===== src/rtl/mem_request_queue.sv =====
// In-order FIFO of data-memory requests between the pipeline memory stage and the dcache.
// The head entry is presented from registers. Read completions are captured into rdata.
module mem_request_queue #(
   parameter  int ADDR_W = 32,
   parameter  int DATA_W = 32,
   parameter  int DEPTH  = 2,
   localparam int CNT_W  = $clog2(DEPTH + 1)
) (
   input  logic              CLK,
   input  logic              nRST,
   input  logic              ihit,
   input  logic              dREN_c,
   input  logic              dWEN_c,
   input  logic [ADDR_W-1:0] daddr_c,
   input  logic [DATA_W-1:0] dstore_c,
   input  logic              dhit,
   input  logic [DATA_W-1:0] dload,
   input  logic              flush,
   output logic              dREN_r,
   output logic              dWEN_r,
   output logic [ADDR_W-1:0] daddr_r,
   output logic [DATA_W-1:0] dstore_r,
   output logic [DATA_W-1:0] rdata,
   output logic              rvalid,
   output logic [CNT_W-1:0]  count,
   output logic              full,
   output logic              empty,
   output logic              stall
);

   localparam int PTR_W = $clog2(DEPTH);

   logic [PTR_W-1:0]  head_q, head_d;
   logic [PTR_W-1:0]  tail_q, tail_d;
   logic [PTR_W-1:0]  wr_ptr;
   logic [CNT_W-1:0]  count_q, count_d;
   logic [CNT_W-1:0]  cnt_fl;
   logic [DEPTH-1:0]  valid_q, valid_d;
   logic [DEPTH-1:0]  is_read_q, is_read_d;
   logic [DEPTH-1:0]  is_write_q, is_write_d;
   logic [ADDR_W-1:0] addr_q  [DEPTH];
   logic [DATA_W-1:0] store_q [DEPTH];
   logic [DATA_W-1:0] rdata_q;
   logic              rvalid_q;
   logic              req, accept, deq;
   logic              full_w, empty_w;
   logic              head_valid;

   assign full_w  = (count_q == CNT_W'(DEPTH));
   assign empty_w = (count_q == '0);

   // Dequeue, then flush, then enqueue: the write slot follows the surviving entries.
   always_comb begin
      req    = ihit & (dREN_c | dWEN_c);
      deq    = dhit & ~empty_w;
      head_d = head_q + PTR_W'(deq);
      if (flush) begin
         if (deq) begin
            cnt_fl = '0;
         end else begin
            cnt_fl = (count_q != '0) ? CNT_W'(1) : '0;
         end
      end else begin
         cnt_fl = count_q - CNT_W'(deq);
      end
      wr_ptr  = flush ? (head_d + cnt_fl[PTR_W-1:0]) : tail_q;
      accept  = req & (cnt_fl != CNT_W'(DEPTH));
      count_d = cnt_fl + CNT_W'(accept);
      tail_d  = wr_ptr + PTR_W'(accept);
   end

   genvar gi;
   generate
      for (gi = 0; gi < DEPTH; gi++) begin : g_entry
         logic hit_head;
         logic hit_wr;
         assign hit_head = (head_q == PTR_W'(gi));
         assign hit_wr   = accept & (wr_ptr == PTR_W'(gi));
         // A fresh write overrides both the retire of the old head and the flush clear.
         assign valid_d[gi]    = hit_wr | (valid_q[gi] & ~(deq & hit_head) & ~(flush & ~hit_head));
         assign is_read_d[gi]  = hit_wr ? dREN_c : is_read_q[gi];
         assign is_write_d[gi] = hit_wr ? (dWEN_c & ~dREN_c) : is_write_q[gi];
      end
   endgenerate

   always_ff @(posedge CLK) begin
      if (!nRST) begin
         head_q     <= '0;
         tail_q     <= '0;
         count_q    <= '0;
         valid_q    <= '0;
         is_read_q  <= '0;
         is_write_q <= '0;
      end else begin
         head_q     <= head_d;
         tail_q     <= tail_d;
         count_q    <= count_d;
         valid_q    <= valid_d;
         is_read_q  <= is_read_d;
         is_write_q <= is_write_d;
      end
   end

   // Payload storage needs no reset; head outputs are gated by the valid bit.
   always_ff @(posedge CLK) begin
      if (accept) begin
         addr_q[wr_ptr]  <= daddr_c;
         store_q[wr_ptr] <= dstore_c;
      end
   end

   always_ff @(posedge CLK) begin
      if (!nRST) begin
         rdata_q  <= '0;
         rvalid_q <= 1'b0;
      end else begin
         rvalid_q <= deq & is_read_q[head_q];
         if (deq & is_read_q[head_q]) begin
            rdata_q <= dload;
         end
      end
   end

   always_ff @(posedge CLK) begin
      if (nRST) begin
         assert (count_q <= CNT_W'(DEPTH));
         assert (count_d <= CNT_W'(DEPTH));
         assert (!(deq && (count_q == '0)));
         assert ((count_q == '0) == (valid_q == '0));
      end
   end

   assign head_valid = valid_q[head_q];
   assign dREN_r     = head_valid & is_read_q[head_q];
   assign dWEN_r     = head_valid & is_write_q[head_q];
   assign daddr_r    = head_valid ? addr_q[head_q]  : '0;
   assign dstore_r   = head_valid ? store_q[head_q] : '0;
   assign rdata      = rdata_q;
   assign rvalid     = rvalid_q;
   assign count      = count_q;
   assign full       = full_w;
   assign empty      = empty_w;
   assign stall      = req & ~accept;

endmodule


===== config.mk =====
export PLATFORM = ihp-sg13g2
export DESIGN_NAME = mem_request_queue
export DESIGN_NICKNAME = d
export VERILOG_FILES = /design/src/rtl/mem_request_queue.sv
export SDC_FILE = /design/constraint.sdc
export NUM_CORES = 1
export LEC_CHECK = 0
export BUFFER_PORTS_ARGS = -buffer_cell sg13g2_buf_4
export CORE_ASPECT_RATIO = 0.5
export CORE_UTILIZATION = 35
export CTS_BUF_LIST = sg13g2_buf_4 sg13g2_buf_8
export CTS_CLUSTER_DIAMETER = 60
export DETAILED_ROUTE_END_ITERATION = 10
export PLACE_DENSITY = 0.54
export RECOVER_POWER = 50
export SKIP_LAST_GASP = 1
export SLEW_MARGIN = 10
export SYNTH_ARGS = -nofsm -noshare
export SYNTH_HDL_FRONTEND = slang
export SYNTH_SLANG_ARGS = --single-unit

===== constraint.sdc =====
create_clock -name CLK -period 2.8 [get_ports CLK]
set_input_delay 0.7 -clock CLK [delete_from_list [all_inputs] [get_ports CLK]]
set_output_delay 0.7 -clock CLK [all_outputs]
set_load 0.01 [all_outputs]

==> flow_summary_export.csv, run 1 <==
group,metric,value,unit
run_status,run_status,"complete, but fails checks",
run_status,violated_checks,"max-fanout violations",
sta,relative_slew_margins,78.47,%
grt,grt_start_max_net_pins,17,
finish,diodes_inserted,0,
routing,firstDrtPassIters,4,
routing,via_per_inst,4.867,
routing,drt.antenna.violating_nets,0,
grt,gr-usage-metal2,17.20,%
setup_path,crit_type,"flop to output port",
cts,cts_max_path_buffers,3,
pwr,leakage_component_of_the_power,1.420,uW
synth,yosys-top-cells-count,"172 x sg13g2_dfrbpq_1, 134 x sg13g2_mux2_1, 105 x sg13g2_a21oi_1, 71 x sg13g2_nor2_1, 68 x sg13g2_nor2b_1",
die,die_extent_in_x,324.4,um
cts,clkLatencyLatePin,0.31,ns
grt,grt_pass1_vias,6370,
synth,synth.area.top_cells,"sg13g2_dfrbpq_1 57%, sg13g2_mux2_1 17%, sg13g2_a21oi_1 6.5%, sg13g2_nor2b_1 4.2%, sg13g2_nor2_1 3.5%",
finish,multi_input_area,5423,sq um
routing,drt-initial-drc-count,170,
setup_path,critPathCaptureType,"output port",
placed_design,io_buffer_count,206,
setup_path,crit_arrival,1.66,ns
pwr,totalPowerFinal,7202,uW
sta,report.final.hold_viol_count,0,
setup_path,critical_path.startpoint_type,"flop",
routing,drt-wirelength-per-cell,24.39,um
synth,post-synth-top-area-cell,"sg13g2_dfrbpq_1",
die,floorplan.die.height,179.7,um
pwr,power.density_cell_area,363.8,nW/um^2
synth,netlist_instances,714,
synth,synthesis.area,14660,sq um
sta,fin_worst_skew,0.006072,ns
sta,worst_slew_pin_slew,0.5397,ns
cts,cts_root_buffer,"sg13g2_buf_8",
placed_design,gpl.final_weighted_congestion,0.5642,
synth,yosysSeqAreaShare,57.49,%
setup_path,worstPathMaxFanout,8,
synth,synth_top_area_share,57.49,%
cts,post_cts_setup_buffer_count,0,
sta,fanout_violations,1,
grt,overflow,0,
grt,grt_busiest_layer,"Metal2",
synth,yosys.cell_count.top_type,"sg13g2_dfrbpq_1",
sta,fin_setup_tns,0,ns
grt,global_route_usage_sum,6.518,%
finish,drive_above_1_share,18.78,%
cts,cts.repair.resized,0,
sta,maxClockFrequency,0.4237,GHz
finish,final.fill_count,2335,
placed_design,dpl.hpwl,22.82,mm
finish,seq_area,8426,sq um
synth,unique_cell_type_count_in_the_yosys_netlist,26,
cts,number_of_buffers_created_by_cts,49,
sta,drv_slew,0,
synth,synth_area_per_inst,20.53,sq um
die,tap_cells,0,
die,placeableCoreArea,40410,sq um
cts,cts-htree-levels,5,
die,io-pin-count,207,
sta,rsz_0062_raised_after_global_routing,"no",
sta,hold-worst-slack,0.2984,ns
cts,cts.clk_slew.worst_paths,0.03,ns
flow_run,max_cap_viol_count,0,
grt,first_pass_grt_wire_length,44.11,mm
sta,timing.final.crit_period,2.360,ns
cts,holdBufCountCts,0,
grt,number_of_antenna_violations_at_the_first_check_in_global_routing,0,
pwr,irDropWorstVdd,3560,uV
synth,ys.flop_type,"sg13g2_dfrbpq_1",
routing,detail_route.wirelength,28.71,mm
cts,tritoncts,"done",
grt,metal3_usage,9.815,%
die,floorplan.initialDensity,36.27,%
synth,ys_ff_latch,172,
setup_path,worst-endpoint-required,2.10,ns
finish,fin_nets,1270,
synth,synth-warning-count,1,
hold_path,worst_hold_path_type,"flop to flop",
routing,post-route-drc-count,0,
grt,metal4_layer_usage_reported_by_global_route,0,%
finish,flow.area_growth_from_synthesis,35.08,%
sta,setup-violations-final,0,
routing,route.vias.total,5728,
cts,clock-sinks,172,
sta,min_period_over_period,84.30,%
die,design.die.area,58290,sq um
die,placement_rows,37,
==> power breakdown <==
group / switching [uW] / internal (uW) / total (uW)
sequential: 175 / 4040 / 4220
clock: 736 / 1290 / 2030
combinational: 359 / 596 / 955
==> flip-flops by register name, summed over array words and instances (netlist names), named ones only <==
name and count:
addr_q 64, count 2, g_entry.hit_head 1, is_read_q 2, is_write_q 2, rdata 32, rvalid 1, store_q 64
tail_q 1, valid_q 2
==> worst max-delay path: stages (launching register included) <==
cell	delay (ns)
sg13g2_dfrbpq_1	0.19
sg13g2_inv_1	0.07
sg13g2_a21oi_1	0.43
sg13g2_buf_1	0.28
sg13g2_buf_1	0.21
sg13g2_nor2_1	0.08
sg13g2_buf_4	0.09
==> logic make-up after synthesis <==
kind of cell	after synthesis	share of synthesized area, %
AND/OR/NAND/NOR	230	13.07
flip-flops	172	57.49
multiplexers	134	16.59
AO/OA/AOI/OAI	116	7.242
buffers and inverters	60	5.459
XOR/XNOR	1	0.09903
other	1	0.04952
==> through the flow <==
step                      util (%)  setup WS (ns)  instance area [sq um]  cells
after floorplan                  -          1.043                  15900    885
after global placement       46.34         0.5729                  18730   1116
after detailed placement     46.34         0.4995                  18730   1116
after CTS                    49.36         0.3576                  19950   1177
after global routing         48.99         0.2240                  19800   1177
final                        48.99         0.4396                  19800   1177
==> worst paths after layout <==
kind | startpoint | to | slack (ns) | cells after the start
worst max register to register | g_entry[1].hit_head | addr_q[1][19] | 0.86 | 7
worst max-delay path | g_entry[1].hit_head | daddr_r[13] | 0.44 | 6
worst min register to register | rdata[14] | rdata[14] | 0.30 | 2
worst min-delay path | rdata[14] | rdata[14] | 0.30 | 2
==> routing by layer <==
layer	vias to the layer above	wire, um
Metal1	3279	-
Metal2	2425	16970
Metal3	24	11630
Metal4	0	105
Metal5	-	0
==> layout by cell type (no fill, tap or decap), drive strengths merged <==
master	instances
a21oi	105
dlygate4sd2	21
inv	17
nor2b	69
o21ai	9
nor3	4
a221oi	1
a21o	1
and3	2
and2	10
nand2	36
buf	314
tiehi	172
dfrbpq	172
and4	1
nor2	71
nand3	1
or3	2
mux2	134
or2	1
xnor2	1
nand2b	33
==> layout make-up <==
cell class,count,area share [%]
Multi-Input combinational cell,481,27.39
Clock inverter,12,0.3299
Timing Repair Buffer,286,17.44
Sequential cell,172,42.56
Clock buffer,49,5.838
Inverter,5,0.1375
Tie cell,172,6.305
No activity file was read; power rests on OpenSTA's default activity.
==> run 2, diff against run 1 <==
- ABC_AREA: default -> 1
- clock period: 2.8 -> 2.43 ns (I/O delays scaled with it)
==> flow_summary_export.csv, run 2 <==
group,metric,value,unit
finish,fin_nets,1490,
die,die_extent_in_x,326.0,um
routing,route.vias.total,6688,
hold_path,worstHoldStart,"rdata[28]",
cts,cts_max_path_buffers,3,
sta,min_period_over_period,86.26,%
sta,rsz_0062_raised_after_global_routing,"no",
pwr,intPower,6758,uW
placed_design,dpl.cell_count,1336,
routing,drt.antenna.violating_nets,0,
routing,post-route-drc-count,0,
die,floorplan.initialDensity,35.52,%
sta,maxClockFrequency,0.4771,GHz
synth,post-synth-top-area-cell,"sg13g2_dfrbpq_1",
placed_design,dpl.hpwl,23.76,mm
setup_path,timing.rr.start,"count[0]",
hold_path,timing.hold.worst_path_depth,2,
sta,relative_slew_margins,89.63,%
routing,metal2Wirelength,17.80,mm
synth,yosys.cell_count.top_type,"sg13g2_dfrbpq_1",
grt,first_pass_grt_wire_length,46.58,mm
sta,worst_slew_pin_slew,0.2600,ns
sta,fin_setup_tns,0,ns
setup_path,r2r_setup_slack,0.41,ns
synth,unique_cell_type_count_in_the_yosys_netlist,23,
routing,via_per_inst,4.787,
sta,fanout_violations,1,
routing,routed-wl-metal3,11.27,mm
sta,hold-worst-slack,0.2774,ns
die,placeableCoreArea,41710,sq um
grt,global_route_usage_sum,6.614,%
routing,firstDrtPassIters,4,
grt,grt_pass1_vias,7206,
synth,netlist_instances,929,
pwr,p_clk_share,27.6,%
synth,synthesis.area,14820,sq um
pwr,total_switching_power,1641,uW
cts,holdBufCountCts,0,
sta,setup-violations-final,0,
sta,timing.final.crit_period,2.096,ns
finish,drive_above_1_share,16.61,%
cts,clock-sinks,172,
cts,cts.clk_slew.worst_paths,0.03,ns
cts,cts.repair.resized,0,
die,design.die.area,58830,sq um
setup_path,reg2regPathDepth,11,
flow_run,max_cap_viol_count,0,
hold_path,worst_hold_path_type,"flop to flop",
cts,clkLatencyLatePin,0.31,ns
cts,cts-htree-levels,5,
pwr,combinationalPowerShare,14.0,%
die,io-pin-count,207,
pwr,irDropWorstVdd,5445,uV
grt,overflow,0,
synth,yosysSeqAreaShare,56.87,%
setup_path,worstPathMaxFanout,8,
finish,flow.area_growth_from_synthesis,34.77,%
routing,drt-wirelength-per-cell,20.90,um
synth,synth.area.top_cells,"sg13g2_dfrbpq_1 57%, sg13g2_o21ai_1 10%, sg13g2_nand2_1 7.1%, sg13g2_a21oi_1 6.2%, sg13g2_nor2b_1 4.1%",
setup_path,timing.rr.end,"addr_q[1][22]",
setup_path,worst-endpoint-required,1.82,ns
synth,synth-warning-count,1,
die,floorplan.die.height,180.5,um
routing,metal4WireLength,125,um
cts,cts_root_buffer,"sg13g2_buf_8",
sta,drv_slew,0,
die,tap_cells,0,
pwr,power.density_cell_area,420.7,nW/um^2
finish,fin_cells,1397,
pwr,swShare,19.54,%
sta,fin_worst_skew,0.005606,ns
finish,most-common-layout-cells,"172 x sg13g2_dfrbpq_1, 172 x sg13g2_tiehi, 170 x sg13g2_buf_4",
setup_path,critPathCaptureType,"output port",
pwr,power.sequential.fraction,58.4,%
setup_path,critical_path.startpoint_type,"flop",
setup_path,crit_type,"flop to output port",
finish,diodes_inserted,0,
routing,drt-initial-drc-count,256,
pwr,leakage_component_of_the_power,1.466,uW
synth,synth_area_per_inst,15.95,sq um
synth,yosys-top-cells-count,"172 x sg13g2_dfrbpq_1, 163 x sg13g2_o21ai_1, 145 x sg13g2_nand2_1, 106 x sg13g2_inv_1, 102 x sg13g2_a21oi_1",
run_status,violated_checks,"max-fanout violations",
routing,detail_route.wirelength,29.19,mm
cts,post_cts_setup_buffer_count,0,
hold_path,timing.hold.worst_endpoint,"rdata[28]",
grt,grt_start_max_net_pins,17,
cts,number_of_buffers_created_by_cts,49,
grt,number_of_antenna_violations_at_the_first_check_in_global_routing,0,
run_status,run_status,"complete, but fails checks",
placed_design,gpl.final_weighted_congestion,0.5555,
synth,synth_top_area_share,56.87,%
synth,ys.flop_type,"sg13g2_dfrbpq_1",
sta,report.final.hold_viol_count,0,
setup_path,crit_arrival,1.49,ns
cts,tritoncts,"done",
placed_design,io_buffer_count,206,
synth,ys_ff_latch,172,
die,placement_rows,38,
## run 2: worst max path at each step
| stage | startpoint | end | depth (start not counted) |
|---|---|---|---|
| 3_5_place_dp | dhit | addr_q[0][11] | 12 |
| 2_1_floorplan | flush | stall | 4 |
| 6_report | g_entry[1].hit_head | daddr_r[6] | 6 |
| 4_1_cts | g_entry[1].hit_head | daddr_r[6] | 6 |
| 3_3_place_gp | dhit | addr_q[0][11] | 12 |
| 5_1_grt | g_entry[1].hit_head | daddr_r[18] | 6 |
## run 2: metrics by stage
stage / worst slack (ns) / instance area [sq um] / total power [uW] / util, %
2_1_floorplan: 0.7167 / 16060 / 5658 / -
4_1_cts: 0.2460 / 20160 / 8502 / 48.33
3_3_place_gp: 0.4299 / 18940 / 6123 / 45.41
3_5_place_dp: 0.3770 / 18940 / 6150 / 45.41
6_report: 0.3339 / 19970 / 8401 / 47.87
5_1_grt: 0.1219 / 19970 / 8809 / 47.87
## run 2: cell families (layout without fill, tap and decap cells)
| group | Yosys count | in the layout | synth area share [%] |
|---|---|---|---|
| simple gates | 315 | 315 | 16.68 |
| compound gates | 266 | 266 | 16.32 |
| buf+inv | 173 | 470 | 9.882 |
| flops | 172 | 172 | 56.87 |
| xor+xnor | 2 | 2 | 0.1959 |
| other cells | 1 | 172 | 0.04898 |
## run 2: per-layer routing
metal   global-route usage [%]  up-vias  share of wire (%)
Metal5                       0        -                  0
Metal4                       0        0               0.43
Metal3                   9.797       32                 39
Metal2                   17.47     2801                 61
Metal1                       -     3855                  -
## run 2: critical path, cell delays in order (launching register included)
cell and delay, ns:
sg13g2_dfrbpq_1 0.26, sg13g2_inv_2 0.10, sg13g2_o21ai_1 0.15, sg13g2_buf_1 0.25, sg13g2_buf_1 0.23, sg13g2_nor2_1 0.09
sg13g2_buf_4 0.09
## run 2: area by class of cell
| cell class | count | area (sq um) |
|---|---|---|
| fillers | 2532 | 21750 |
| flip-flops and latches | 172 | 8426 |
| clock inverters | 12 | 65.32 |
| multi-input cells | 583 | 4904 |
| tie cells | 172 | 1248 |
| inverters | 108 | 591.5 |
| clock buffers | 49 | 1156 |
| repair buffers | 301 | 3576 |
## run 2: power by group through the flow
stage               clock network, uW  logic [uW]  registers (uW)
floorplan                           0         783            4870
global placement                    0        1190            4930
detailed placement                  0        1210            4940
CTS                              2370        1220            4910
global route                     2510        1340            4960
finish                           2320        1180            4900
==> run 3, diff against run 2 <==
- CORE_UTILIZATION: 35 -> 50
- PLACE_DENSITY: 0.54 -> 0.74
==> flow_summary_export.csv, run 3 (synthesis gave the netlist of run 2 again) <==
group,metric,value,unit
pwr,totalPowerFinal,8427,uW
pwr,power.density_cell_area,422.4,nW/um^2
cts,clock-sinks,172,
cts,tritoncts,"done",
sta,report.final.hold_viol_count,0,
finish,diodes_inserted,0,
sta,rsz_0062_raised_after_global_routing,"no",
cts,cts_root_buffer,"sg13g2_buf_8",
routing,post-route-drc-count,0,
routing,drt.antenna.violating_nets,0,
routing,metal4WireLength,234,um
hold_path,timing.hold.worst_path_depth,2,
routing,drt-wirelength-per-cell,20.79,um
hold_path,timing.hold.worst_endpoint,"rdata[28]",
pwr,irDropWorstVdd,4839,uV
routing,metal2Wirelength,17.66,mm
grt,number_of_antenna_violations_at_the_first_check_in_global_routing,0,
placed_design,io_buffer_count,206,
die,floorplan.initialDensity,52.06,%
placed_design,gpl.final_weighted_congestion,0.5660,
cts,cts.repair.resized,0,
sta,fanout_violations,1,
pwr,combinationalPowerShare,14.1,%
sta,worst_slew_pin_slew,0.4040,ns
pwr,leakage_component_of_the_power,0.6547,uW
sta,timing.final.crit_period,2.151,ns
sta,postLayoutSetupSlackWorst,0.2786,ns
routing,route.vias.total,6854,
finish,most-common-layout-cells,"172 x sg13g2_dfrbpq_1, 172 x sg13g2_tiehi, 168 x sg13g2_buf_4",
setup_path,crit_arrival,1.54,ns
die,tap_cells,0,
setup_path,critical_path.startpoint_type,"flop",
sta,drv_slew,0,
grt,global_route_usage_sum,8.874,%
cts,cts-htree-levels,5,
sta,setup-violations-final,0,
pwr,swShare,19.80,%
die,placeableCoreArea,28460,sq um
finish,finalCoreUtilization,70.09,%
die,floorplan.die.height,156.7,um
finish,fin_nets,1493,
finish,design_area,19950,sq um
setup_path,crit_type,"flop to output port",
pwr,p_clk_share,27.7,%
cts,number_of_buffers_created_by_cts,49,
setup_path,worst-endpoint-required,1.82,ns
placed_design,dp_worst_setup_slack,0.2187,ns
finish,final.fill_count,1430,
cts,cts_max_path_buffers,3,
routing,routed-wl-metal3,11.21,mm
setup_path,r2r_setup_slack,0.55,ns
sta,relative_slew_margins,83.89,%
routing,detail_route.wirelength,29.10,mm
die,die_extent_in_x,278.4,um
grt,grt_start_max_net_pins,17,
hold_path,worst_hold_path_type,"flop to flop",
setup_path,timing.rr.start,"count[0]",
routing,via_per_inst,4.896,
finish,flow.area_growth_from_synthesis,34.64,%
setup_path,reg2regPathDepth,8,
run_status,run_status,"complete, but fails checks",
setup_path,critPathCaptureType,"output port",
run_status,violated_checks,"max-fanout violations",
sta,min_period_over_period,88.54,%
placed_design,placement_stage_cell_area,18900,sq um
sta,maxClockFrequency,0.4648,GHz
grt,first_pass_grt_wire_length,46.23,mm
cts,cts.clk_slew.worst_paths,0.03,ns
die,placement_rows,31,
finish,drive_above_1_share,16.14,%
cts,clkLatencyLatePin,0.30,ns
setup_path,timing.rr.end,"store_q[0][11]",
sta,fin_setup_tns,0,ns
die,design.die.area,43640,sq um
pwr,total_switching_power,1669,uW
placed_design,dpl.hpwl,23.74,mm
pwr,intPower,6758,uW
sta,fin_worst_skew,0.005068,ns
routing,firstDrtPassIters,4,
cts,post_cts_setup_buffer_count,0,
die,io-pin-count,207,
flow_run,max_cap_viol_count,0,
cts,holdBufCountCts,0,
grt,overflow,0,
routing,drt-initial-drc-count,356,
setup_path,worstPathMaxFanout,8,
grt,grt_pass1_vias,7280,
hold_path,worstHoldStart,"rdata[28]",
pwr,power.sequential.fraction,58.3,%
-- run 3: per-layer routing --
layer / vias to the layer above / track usage [%] / share of wire, %
Metal5: - / 0 / 0
Metal4: 0 / 0 / 0.80
Metal3: 51 / 12.93 / 39
Metal2: 2943 / 23.85 / 61
Metal1: 3860 / - / -
-- run 3: layout make-up --
type / count / area (sq um) / share of cell area (%)
Timing Repair Buffer: 304 / 3563 / 17.86
Clock buffer: 49 / 1156 / 5.794
Clock inverter: 12 / 65.32 / 0.3274
Tie cell: 172 / 1248 / 6.257
Inverter: 108 / 591.5 / 2.965
Multi-Input combinational cell: 583 / 4899 / 24.56
Sequential cell: 172 / 8426 / 42.24
-- run 3: worst max-delay path by stage --
| stage | start | end | depth (start not counted) |
|---|---|---|---|
| floorplan | flush | stall | 4 |
| global placement | dhit | addr_q[0][21] | 10 |
| detailed placement | dhit | addr_q[0][21] | 10 |
| CTS | g_entry[1].hit_head | daddr_r[21] | 7 |
| global route | g_entry[1].hit_head | daddr_r[23] | 7 |
| finish | g_entry[1].hit_head | daddr_r[26] | 7 |
-- run 3: metrics by stage --
stage	instances	hold slack (ns)
final	1400	0.2796
after global routing	1400	0.2979
after CTS	1400	0.2880
after detailed placement	1339	0.2808
after global placement	1339	0.2754
after floorplan	1100	0.2646
-- run 3: power by group through the flow --
stage | combinational [uW] | clock [uW] | sequential [uW]
2_1_floorplan | 783 | 0 | 4870
3_3_place_gp | 1160 | 0 | 4930
3_5_place_dp | 1200 | 0 | 4950
4_1_cts | 1210 | 2370 | 4920
5_1_grt | 1340 | 2510 | 4960
6_report | 1190 | 2330 | 4910
-- run 3: critical path, cell delays in order, from the launching register on --
cell and delay [ns]:
sg13g2_dfrbpq_1 0.26, sg13g2_inv_2 0.10, sg13g2_o21ai_1 0.14, sg13g2_buf_1 0.21, sg13g2_buf_1 0.19, sg13g2_buf_1 0.18
sg13g2_nor2_1 0.07, sg13g2_buf_4 0.08
